<file path="config.mk">
export PLATFORM = ihp-sg13g2
export DESIGN_NAME = traffic_light_timed
export DESIGN_NICKNAME = d
export VERILOG_FILES = /design/src/rtl/traffic_light_timed_pkg.sv /design/src/rtl/traffic_light_timed_phase_timer.sv /design/src/rtl/traffic_light_timed.sv
export SDC_FILE = /design/constraint.sdc
export NUM_CORES = 1
export LEC_CHECK = 0
export BUFFER_PORTS_ARGS = -buffer_cell sg13g2_buf_2
export CAP_MARGIN = 20
export CELL_PAD_IN_SITES_DETAIL_PLACEMENT = 0
export CELL_PAD_IN_SITES_GLOBAL_PLACEMENT = 1
export CORE_ASPECT_RATIO = 1.2
export CORE_MARGIN = 20
export CORE_UTILIZATION = 30
export DETAILED_ROUTE_END_ITERATION = 10
export PLACE_DENSITY_LB_ADDON = 0.08
export SYNTH_ARGS = -nofsm -noshare
export SYNTH_HDL_FRONTEND = slang
export SYNTH_HIERARCHICAL = 1
export SYNTH_SLANG_ARGS = --single-unit
</file>
<file path="constraint.sdc">
create_clock -name clk -period 2.4 [get_ports clk]
set_clock_uncertainty 0.15 [all_clocks]
set_input_delay 0.36 -clock clk [delete_from_list [all_inputs] [get_ports clk]]
set_output_delay 0.36 -clock clk [all_outputs]
set_load 0.005 [all_outputs]
</file>
<file path="src/rtl/traffic_light_timed_pkg.sv">
// Shared phase encoding, lamp codes and the phase-to-lamp decode for the timed traffic-light controller.
package traffic_light_timed_pkg;

    typedef enum logic [2:0] {
        MAIN_G   = 3'd0,
        MAIN_Y   = 3'd1,
        ALL_R1   = 3'd2,
        SIDE_G   = 3'd3,
        SIDE_Y   = 3'd4,
        ALL_R2   = 3'd5,
        PED_WALK = 3'd6
    } phase_e;

    localparam logic [2:0] LAMP_G = 3'b100;
    localparam logic [2:0] LAMP_Y = 3'b010;
    localparam logic [2:0] LAMP_R = 3'b001;

    typedef struct packed {
        logic [2:0] mainLamp;
        logic [2:0] sideLamp;
        logic       pedWalk;
    } lamps_t;

    // Lamp pattern shown while in a given phase; anything not green/yellow is red.
    function automatic lamps_t lampsFor(phase_e p);
        lamps_t l;
        l = '{mainLamp: LAMP_R, sideLamp: LAMP_R, pedWalk: 1'b0};
        case (p)
            MAIN_G:   l.mainLamp = LAMP_G;
            MAIN_Y:   l.mainLamp = LAMP_Y;
            SIDE_G:   l.sideLamp = LAMP_G;
            SIDE_Y:   l.sideLamp = LAMP_Y;
            PED_WALK: l.pedWalk  = 1'b1;
            default:  ;
        endcase
        return l;
    endfunction

endpackage

</file>
<file path="src/rtl/traffic_light_timed_phase_timer.sv">
// Per-phase down counter: reloads on phase entry, decrements on ticks and holds at zero.
module traffic_light_timed_phase_timer #(
    parameter int unsigned    CW        = 4,
    parameter logic [CW-1:0]  RESET_VAL = '0
) (
    input  logic          clk,
    input  logic          reset,
    input  logic          load,
    input  logic [CW-1:0] loadVal,
    input  logic          tick,
    output logic          done_c
);

    logic [CW-1:0] cnt;

    always_ff @(posedge clk) begin
        if (reset) begin
            cnt <= RESET_VAL;
        end else if (load) begin
            cnt <= loadVal;
        end else if (tick && (cnt != '0)) begin
            cnt <= cnt - CW'(1);
        end
    end

    assign done_c = (cnt == '0);

endmodule

</file>
<file path="src/rtl/traffic_light_timed.sv">
// Two-road traffic-light controller with per-phase tick durations, latched side/ped demand and optional actuated main green.
module traffic_light_timed
    import traffic_light_timed_pkg::*;
#(
    parameter int unsigned T_MAIN_G = 8,
    parameter int unsigned T_MAIN_Y = 2,
    parameter int unsigned T_ALL_R  = 1,
    parameter int unsigned T_SIDE_G = 4,
    parameter int unsigned T_SIDE_Y = 2,
    parameter int unsigned T_PED    = 6,
    parameter bit          ACTUATED = 1'b0
) (
    input  logic       clk,
    input  logic       reset,
    input  logic       en,
    input  logic       ped_button,
    input  logic       side_sensor,
    output logic [2:0] main_lamp,
    output logic [2:0] side_lamp,
    output logic       ped_walk,
    output logic       ped_pending,
    output logic       side_pending,
    output logic       new_cycle,
    output logic [2:0] phase
);

    localparam int unsigned T_MAX01 = (T_MAIN_G > T_MAIN_Y) ? T_MAIN_G : T_MAIN_Y;
    localparam int unsigned T_MAX23 = (T_ALL_R  > T_SIDE_G) ? T_ALL_R  : T_SIDE_G;
    localparam int unsigned T_MAX45 = (T_SIDE_Y > T_PED)    ? T_SIDE_Y : T_PED;
    localparam int unsigned T_MAXA  = (T_MAX01  > T_MAX23)  ? T_MAX01  : T_MAX23;
    localparam int unsigned T_MAX   = (T_MAXA   > T_MAX45)  ? T_MAXA   : T_MAX45;
    localparam int unsigned CW      = $clog2(T_MAX + 1);

    phase_e        stateQ;
    phase_e        nextState;
    phase_e        succ;
    logic          gate;
    logic          illegal;
    logic          take;
    logic          timerDone;
    logic [CW-1:0] loadVal;

    // Counter reload value for a phase: it runs T-1 down to 0, giving T ticks.
    function automatic logic [CW-1:0] durationOf(phase_e p);
        logic [CW-1:0] d;
        case (p)
            MAIN_Y:         d = CW'(T_MAIN_Y - 1);
            ALL_R1, ALL_R2: d = CW'(T_ALL_R - 1);
            SIDE_G:         d = CW'(T_SIDE_G - 1);
            SIDE_Y:         d = CW'(T_SIDE_Y - 1);
            PED_WALK:       d = CW'(T_PED - 1);
            default:        d = CW'(T_MAIN_G - 1);
        endcase
        return d;
    endfunction

    // Successor phase and whether the expiry of the current phase may advance it.
    always_comb begin
        succ    = MAIN_G;
        gate    = 1'b1;
        illegal = 1'b0;
        case (stateQ)
            MAIN_G: begin
                succ = MAIN_Y;
                gate = (ACTUATED == 1'b0) || side_pending || ped_pending;
            end
            MAIN_Y:   succ = ALL_R1;
            ALL_R1:   succ = SIDE_G;
            SIDE_G:   succ = SIDE_Y;
            SIDE_Y:   succ = ALL_R2;
            ALL_R2:   succ = ped_pending ? PED_WALK : MAIN_G;
            PED_WALK: succ = MAIN_G;
            default:  illegal = 1'b1;
        endcase
        // An unused encoding recovers immediately, independent of en.
        take      = illegal || (en && timerDone && gate);
        nextState = take ? succ : stateQ;
        loadVal   = durationOf(nextState);
    end

    traffic_light_timed_phase_timer #(
        .CW        (CW),
        .RESET_VAL (CW'(T_MAIN_G - 1))
    ) uTimer (
        .clk     (clk),
        .reset   (reset),
        .load    (take),
        .loadVal (loadVal),
        .tick    (en),
        .done_c  (timerDone)
    );

    // Requests are cleared on entry to the phase serving them; clear beats a same-edge set.
    always_ff @(posedge clk) begin
        if (reset) begin
            stateQ       <= MAIN_G;
            ped_pending  <= 1'b0;
            side_pending <= 1'b0;
            new_cycle    <= 1'b0;
            main_lamp    <= LAMP_G;
            side_lamp    <= LAMP_R;
            ped_walk     <= 1'b0;
        end else begin
            stateQ       <= nextState;
            ped_pending  <= !(take && (nextState == PED_WALK)) &&
                            (ped_pending || (ped_button && (stateQ != PED_WALK)));
            side_pending <= !(take && (nextState == SIDE_G)) &&
                            (side_pending || (side_sensor && (stateQ != SIDE_G)));
            new_cycle    <= take && (nextState == MAIN_G) &&
                            ((stateQ == ALL_R2) || (stateQ == PED_WALK));
            {main_lamp, side_lamp, ped_walk} <= lampsFor(nextState);
        end
    end

    assign phase = stateQ;

endmodule
</file>
* Word level (Yosys, flattened, before mapping) *
Cells that the tools add are included.

word-level totals
  output and inout bits = 13
  word-level logic and storage cells = 57
  register bits after elaboration = 17
  input port bits = 5

cells by class
  multiplexer cells = 10
  reductions and logical operators = 24
  eq/ne operators = 14
  add/subtract/negate cells = 1

operators by type and width
  kind                                                   number
  == test 3 bit, second input constant                   6
  case mux 3 bit (6 select lines)                        1
  == test 3 x 2 -> 1 bit, second input constant          4
  case mux 3 bit (2 select lines)                        2
  case mux 3 bit (4 select lines)                        1
  logical AND 1 bit                                      10
  2-to-1 mux 4 bit                                       2
  OR reduction 7 bit                                     1
  == test 3 x 1 -> 1 bit, second input constant          2
  logical NOT 3 bit                                      2
  2-to-1 mux 3 bit                                       2
  logical NOT 4 bit                                      1
  logical OR 1 bit                                       4
  nonzero test 4 bit                                     1
  OR reduction 2 bit                                     2
  subtractor 4 x 1 -> 4 bit, second input constant       1
  inequality test 3 x 2 -> 1 bit, second input constant  1
  inequality test 3 bit, second input constant           1
  logical NOT 1 bit                                      2
  2-to-1 mux 1 bit                                       2
  nonzero test 2 bit                                     1

* Logic depth before layout (Yosys ltp) *
Gate-level depths: netlist (run 1).

  depth in word-level cells = 9
  mapped depth = 8
  depth with buffers taken out = 6

* Cells and area by module *
Netlist (run 1), hierarchy kept.

modules (own cells, without submodules)
  module                           cells each  times used  area each (um^2)  sequential area each (um^2)
  traffic_light_timed              89          1           1409.7            636.9
  traffic_light_timed_phase_timer  29          1           466.3             196.0

* Worst setup path before layout (run 1) *
No wires, ideal clock.

  path type = reg-to-reg
  start point = register uTimer.cnt[1]
  end point = register uTimer.cnt[0]
  arrival time = 1.115 ns
  library setup time = 0.123 ns
  buffers on the path = 2
  path slack = 1.013 ns
  clock period less this slack = 1.387 ns
  cell stages (with the launch flop) = 9
  data required time = 2.127 ns
  cells stage by stage = dfrbpq_1 -> nor4_2 -> and2_1 -> buf_2 -> or2_1 -> buf_8 -> nor2b_1 -> a221oi_1 -> nand2b_1

between the ends
  longest elaborated chain between the ends = 8
  elaborated cells between the ends (all ways) = 17
  classes of those cells = eq/ne (6); mux (3); reduce/logical (8)

RTL lines
  element                                               RTL line                               text
  start, declared                                       traffic_light_timed_phase_timer.sv:14  logic [CW-1:0] cnt;
  start signal, assigned                                traffic_light_timed_phase_timer.sv:20  cnt <= loadVal;
  start signal, assigned                                traffic_light_timed_phase_timer.sv:22  cnt <= cnt - CW'(1);
  logical NOT 4 bit (*)                                 traffic_light_timed_phase_timer.sv:26  assign done_c = (cnt == '0);
  named net timerDone                                   traffic_light_timed.sv:40              logic timerDone;
  logical AND 1 bit (*)                                 traffic_light_timed.sv:76              take = illegal || (en && timerDone && gate);
  logical OR 1 bit (*)                                  traffic_light_timed.sv:76
  named net take                                        traffic_light_timed.sv:39              logic take;
  2-to-1 mux 3 bit                                      traffic_light_timed.sv:77              nextState = take ? succ : stateQ;
  == test 3 x 2 -> 1 bit, or another cell as far along  traffic_light_timed.sv:46              case (p)
  OR reduction 2 bit, on equally long branches          --
  case mux 3 bit (4 select lines)                       traffic_light_timed.sv:46
  2-to-1 mux 4 bit                                      traffic_light_timed_phase_timer.sv:19  end else if (load) begin

Mark *: on every way through the listed nets, which the timed path passes. The rest lies on a longest branch.
A chain may end at the register's enable or synchronous reset.

* Final worst setup path (run 1) *
Same ends and word-level chain as after synthesis.

==> impl_results.md, run 1 <==
* Filler instances at 403
* Metal4 Resource Use GR at 0%
* Layout cell share with drive strength beyond 1 at 15.3%
* Crit path DAT at 1.52 ns
* Setup TNS at 0 ns
* Max cap viols at 0
* Synth Instances at 118
* P per Cell Area at 263 mW/mm²
* CTS max path bufs at 2
* Placed instance area at 0.00212 mm²
* Register area at 833 µm²
* Via Count at 950
* Gp weighted congestion at 0.468
* CTS resizes at 0
* Std-Cell Core Area at 0.00599 mm²
* Clock Sinks at 17
* Slew @ Worst Pin at 0.223 ns
* GRT overflow at 0
* Detailed-placement wirelength estimate at 2800 µm
* Reg-to-reg critical path endpoint: uTimer/cnt[0]
* # diodes at 0
* # DRC at 0
* Final wirelength at 3510 µm
* Number of global-route vias before repair at 955
* Max-fanout violation count at 0
* Die Height at 127 µm
* Crit Path Class: register to register
* DIE AREA at 0.0142 mm²
* Critical-path maximum fanout at 8
* Dpl ws at 0.815 ns
* CP cell instances: nor4_2, buf_1, and2_1, or2_1, buf_1, nor2b_1, a221oi_1, nand2b_1
* Area delta synth->final at 18.0%
* Fin crit share at 66.9%
* Clock-pin slew on the worst setup and hold paths at 0.04 ns
* Die W at 112 µm
* NetSw at 0.0980 mW
* Reg2reg setup slack at 0.79 ns
* Final Critical Period at 1.61 ns
* CP max stage delay at 0.23 ns
* Synth Cell Area at 0.00188 mm²
* Hold-fix buffers, CTS at 0
* WHS at 0.142 ns
* VDD IR max at 825 µV
* Synthesis warning total at 4
* Seq cells post-synth at 17
* Min-delay src: side_pending
* HP Class: register to register
* Initial drt markers at 46
* CTS tree: done
* Leakage at 240 nW
* Clock Power Share at 25.9%
* WL/cell at 21.5 µm
* Number of I/O pins at 18
* CP dominant cell by count: buf_1
* Crit Reg-Reg Startpoint: uTimer/cnt[1]
* Crit path required time at 2.32 ns
* RSZ-0062 raised after global routing: no
* Grt peak-use layer: Metal2
* Status: finished clean
* Final #Nets at 167
* First-pass GRT wire length at 5700 µm
* Tap Cells at 0
* Num CTS Buffers at 5
* Fin util at 37.0%
* Initial antenna violation count at 0
* Total Routing Usage GR at 3.75%
* Reg2Reg Depth at 8
* Switch share at 16.8%
* Slowest CP cell: dfrbpq_1
* Global Route Metal3 Usage at 5.76%
* Unique cell type count in the Yosys netlist at 31
* Final number of hold-violating endpoints at 0
* Syn avg cell area at 15.9 µm²
* End point of the worst hold path: side_pending
* Seq pwr share at 67.2%
* Power share of the combinational group at 6.9%
* Startpoint Class: register
* Multi-input logic area at 887 µm²
* H-tree levels at 2
* Metal2 Routed Length at 1940 µm
* Hold path cells at 2
* Later-pin clock latency in the skew report at 0.19 ns
* Vias per cell at 5.83
* Max Clock Freq at 623 MHz
* DR WL Metal4 at 54 µm
* Final worst slack at 0.794 ns
* Initial core utilization at 31.3%
* DR pass1 iterations at 4
* Count of final max-slew check failures at 0
* Internal Power at 0.484 mW
* Cell area after layout at 0.00221 mm²
* Critical Path Sink Type: register
* Metal3 WL at 1510 µm
* Port Buf Inserts at 17
* # Post-CTS Setup Buffers at 0
* Routed Antenna Nets at 0
* Metal2 Track Usage GR at 9.77%
* Pin count of the biggest net entering global routing at 9
* Relative slew slack at 91.1%
* FP Rows at 22
* Fraction of the yosys area taken by sequential cells at 44.4%
* Final setup vio count at 0
* CTS root buffer: buf_4
-- routing by layer --
metal / vias to the layer above / part of all wire, %
Metal3: 18 / 43
Metal4: 0 / 1.5
Metal5: - / 0
Metal1: 504 / -
Metal2: 428 / 55
-- how the worst max path moves through the flow --
stage	from	end	slack [ns]	cells after the start
finish	uTimer/cnt[1]	uTimer/cnt[0]	0.79	8
global route	uTimer/cnt[1]	uTimer/cnt[0]	0.68	8
CTS	uTimer/cnt[1]	uTimer/cnt[0]	0.81	8
detailed placement	en	uTimer/cnt[0]	0.81	8
global placement	en	uTimer/cnt[0]	0.84	8
floorplan	uTimer/cnt[1]	uTimer/cnt[0]	1.01	8
-- kinds of logic (layout without fill, tap and decap cells) --
group,Yosys count,count (layout),synth area share (%)
AND/OR/NAND/NOR,60,60,32.6
AO/OA/AOI/OAI,22,22,12.2
flip-flops,17,17,44.4
buffers and inverters,13,43,7.16
other,3,18,1.16
XOR/XNOR,2,2,1.55
multiplexers,1,1,0.967
-- power by group through the flow --
stage          logic [mW]  registers [mW]  clock network [mW]
2_1_floorplan      0.0250           0.394                   0
3_3_place_gp       0.0409           0.395                   0
3_5_place_dp       0.0406           0.395                   0
4_1_cts            0.0408           0.391               0.159
5_1_grt            0.0461           0.391               0.169
6_report           0.0403           0.391               0.151
-- through the flow --
stage,instances,power [mW]
floorplan,133,0.419
global route,163,0.606
CTS,163,0.590
detailed placement,155,0.436
global placement,155,0.436
finish,163,0.582
-- worst max-delay path, delay by kind of cell (launching register included) --
| kind | cells | cell delay, ns |
|---|---|---|
| AND/OR/NAND/NOR | 5 | 0.63 |
| buffers and inverters | 2 | 0.34 |
| flip-flops | 1 | 0.23 |
| AO/OA/AOI/OAI | 1 | 0.14 |
-- cell usage in the layout (no fill, tap or decap), drive strengths merged --
master / count
a21o: 1
a21oi: 10
a221oi: 4
a22oi: 2
and2: 4
and3: 4
and4: 1
buf: 34
dfrbpq: 17
inv: 9
mux2: 1
nand2: 4
nand2b: 6
nand3: 8
nand3b: 6
nor2: 3
nor2b: 9
nor3: 6
nor4: 5
o21ai: 5
or2: 2
or4: 2
tiehi: 17
tielo: 1
xnor2: 2
-- Yosys cell counts --
cell type	instances	area share, %
or2_1	2	0.97
and3_1	4	2.7
buf_2	2	0.97
tielo	1	0.39
nand2b_1	5	2.4
and4_1	1	0.77
dfrbpq_1	17	44
nor3_1	6	2.9
buf_1	1	0.39
a221oi_1	4	3.1
inv_1	6	1.7
nor4_1	4	2.3
a21oi_1	10	4.8
xnor2_1	2	1.5
nor2_1	3	1.2
tiehi	2	0.77
or4_1	2	1.5
nor2b_1	9	4.4
o21ai_1	5	2.4
nand2b_2	1	0.77
and2_1	3	1.5
nand2_1	4	1.5
and2_2	1	0.58
buf_8	2	2.5
a22oi_1	2	1.2
buf_4	2	1.5
a21o_1	1	0.68
nand3b_1	6	4.1
nor4_2	1	1.2
nand3_1	8	3.9
mux2_1	1	0.97
-- layout make-up --
cell class	count	area share [%]
multi-input cells	85	40.1
flip-flops and latches	17	37.6
repair buffers	29	10.9
tie cells	18	5.90
clock buffers	5	3.28
inverters	6	1.48
clock inverters	3	0.738
-- sequential cells by signal (all words and copies together), names as in the netlist --
signal,cells
side_pending,1
phase,3
ped_walk,1
uTimer/cnt,4
ped_pending,1
new_cycle,1
side_lamp,3
main_lamp,3
(Power assumes the default switching activity.)
==> run 2, diff against run 1 <==
clock period = 1.5 ns   (was 2.4 ns; I/O delays follow)
==> impl_results.md, run 2 (same netlist as run 1, synthesis figures left out) <==
* Status: finished clean (unchanged)
* DR pass1 iterations at 4 (unchanged)
* Most common cell after layout, fill and taps aside: buf_2
* Gp weighted congestion at 0.470 (was 0.468)
* First-pass GRT wire length at 5310 µm (was 5700 µm)
* Crit Path Class: register to register (unchanged)
* Hold-fix buffers, CTS at 0 (unchanged)
* Initial drt markers at 40 (was 46)
* Count of final max-slew check failures at 0 (unchanged)
* Crit path required time at 1.41 ns (was 2.32 ns)
* Placed Cells at 156 (was 155)
* Max Clock Freq at 727 MHz (was 623 MHz)
* Metal4 Resource Use GR at 0% (unchanged)
* Initial antenna violation count at 0 (unchanged)
* Final setup vio count at 0 (unchanged)
* Number of global-route vias before repair at 929 (was 955)
* Crit path DAT at 1.29 ns (was 1.52 ns)
* Most frequent cells in the layout: buf_2 (18), dfrbpq_1 (17), tiehi (17), buf_1 (12), a21oi_1 (10) (was buf_2 (17), dfrbpq_1 (17), tiehi (17), buf_1 (12), a21oi_1 (10))
* # Post-CTS Setup Buffers at 0 (unchanged)
* Routed Antenna Nets at 0 (unchanged)
* Setup TNS at 0 ns (unchanged)
* Slew @ Worst Pin at 0.226 ns (was 0.223 ns)
* Std-Cell Core Area at 0.00599 mm² (unchanged)
* Relative slew slack at 91.0% (was 91.1%)
* Clock Power Share at 25.2% (was 25.9%)
* Later-pin clock latency in the skew report at 0.18 ns (was 0.19 ns)
* Fin cells at 164 (was 163)
* # diodes at 0 (unchanged)
* Switch share at 16.0% (was 16.8%)
* # DRC at 0 (unchanged)
* Crit Reg-Reg Startpoint: uTimer/cnt[1] (unchanged)
* Port Buf Inserts at 17 (unchanged)
* CTS max path bufs at 2 (unchanged)
* Final wirelength at 3320 µm (was 3510 µm)
* HP Class: input pin to register (was register to register)
* Max cap viols at 0 (unchanged)
* Fin crit share at 91.7% (was 66.9%)
* Critical Path Sink Type: register (unchanged)
* GRT overflow at 0 (unchanged)
* Grt peak-use layer: Metal2 (unchanged)
* Metal2 Track Usage GR at 9.25% (was 9.77%)
* Leakage at 239 nW (was 240 nW)
* Max-fanout violation count at 0 (unchanged)
* Reg with most FFs: uTimer/cnt (unchanged)
* Die Height at 127 µm (unchanged)
* Num CTS Buffers at 5 (unchanged)
* Final Critical Period at 1.38 ns (was 1.61 ns)
* CTS resizes at 0 (unchanged)
* Global Route Metal3 Usage at 5.25% (was 5.76%)
* Total power at 0.921 mW (was 0.582 mW)
* Area delta synth->final at 18.5% (was 18.0%)
* Number of I/O pins at 18 (unchanged)
* Tap Cells at 0 (unchanged)
* RSZ-0062 raised after global routing: no (unchanged)
* CTS root buffer: buf_4 (unchanged)
* Final #Nets at 168 (was 167)
* Vias per cell at 5.45 (was 5.83)
* H-tree levels at 2 (unchanged)
* Critical-path maximum fanout at 6 (was 8)
* Seq pwr share at 67.7% (was 67.2%)
* Total Routing Usage GR at 3.50% (was 3.75%)
* Clock-pin slew on the worst setup and hold paths at 0.04 ns (about the same)
* NetSw at 0.147 mW (was 0.0980 mW)
* Min-delay src: side_sensor (was side_pending)
* DIE AREA at 0.0142 mm² (unchanged)
* Max reg flops at 4 (unchanged)
* Power share of the combinational group at 7.1% (was 6.9%)
* Detailed-placement wirelength estimate at 2700 µm (was 2800 µm)
* Pin count of the biggest net entering global routing at 9 (unchanged)
* Final worst slack at 0.125 ns (was 0.794 ns)
* WHS at 0.0829 ns (was 0.142 ns)
* Layout cell share with drive strength beyond 1 at 15.9% (was 15.3%)
* Initial core utilization at 31.3% (unchanged)
* CTS tree: done (unchanged)
* CP startpoint: uTimer/cnt[1] (unchanged)
* Internal Power at 0.774 mW (was 0.484 mW)
* Clock Sinks at 17 (unchanged)
* P per Cell Area at 415 mW/mm² (was 263 mW/mm²)
* Dpl ws at 0.0965 ns (was 0.815 ns)
* Final number of hold-violating endpoints at 0 (unchanged)
* Via Count at 894 (was 950)
* FP Rows at 22 (unchanged)
* Startpoint Class: register (unchanged)
* VDD IR max at 3530 µV (was 825 µV)
* WL/cell at 20.2 µm (was 21.5 µm)
* Die W at 112 µm (unchanged)
[run 2: worst paths after layout]
kind | to | slack [ns] | cells after the start
max | uTimer/cnt[2] | 0.12 | 6
min | side_pending | 0.08 | 3
max reg2reg | uTimer/cnt[2] | 0.12 | 6
min reg2reg | side_pending | 0.14 | 2
[run 2: worst max-delay path: stages, from the launching register on]
cell and delay (ns):
dfrbpq_1 0.22, nor4_2 0.19, and2_1 0.18, or2_1 0.17
buf_1 0.15, or4_1 0.12, nand3_1 0.07
[run 2: metrics by stage]
step / cell area, µm² / util, %
after global routing: 2220 / 37.1
after global placement: 2130 / 35.6
after CTS: 2220 / 37.1
after detailed placement: 2130 / 35.6
final: 2220 / 37.1
after floorplan: 1980 / -
[run 2: per-layer routing]
layer	wire, µm	share of wire (%)	vias up
Metal1	-	-	501
Metal2	1850	56	375
Metal3	1330	40	18
Metal4	147	4.4	0
Metal5	0	0	-
[run 2: final cells by class]
cell class	count	area (µm²)
Inverter	6	32.7
Multi-Input combinational cell	85	887
Clock inverter	3	16.3
Sequential cell	17	833
Clock buffer	5	72.6
Timing Repair Buffer	30	250
Fill cell	408	3760
Tie cell	18	131
[run 2: power by group through the flow]
stage                     Combinational (mW)  Clock (mW)  Sequential (mW)
after floorplan                       0.0400           0            0.630
after global placement                0.0673           0            0.630
after detailed placement              0.0658           0            0.630
after CTS                             0.0661       0.245            0.624
after global routing                  0.0736       0.261            0.625
final                                 0.0652       0.232            0.624
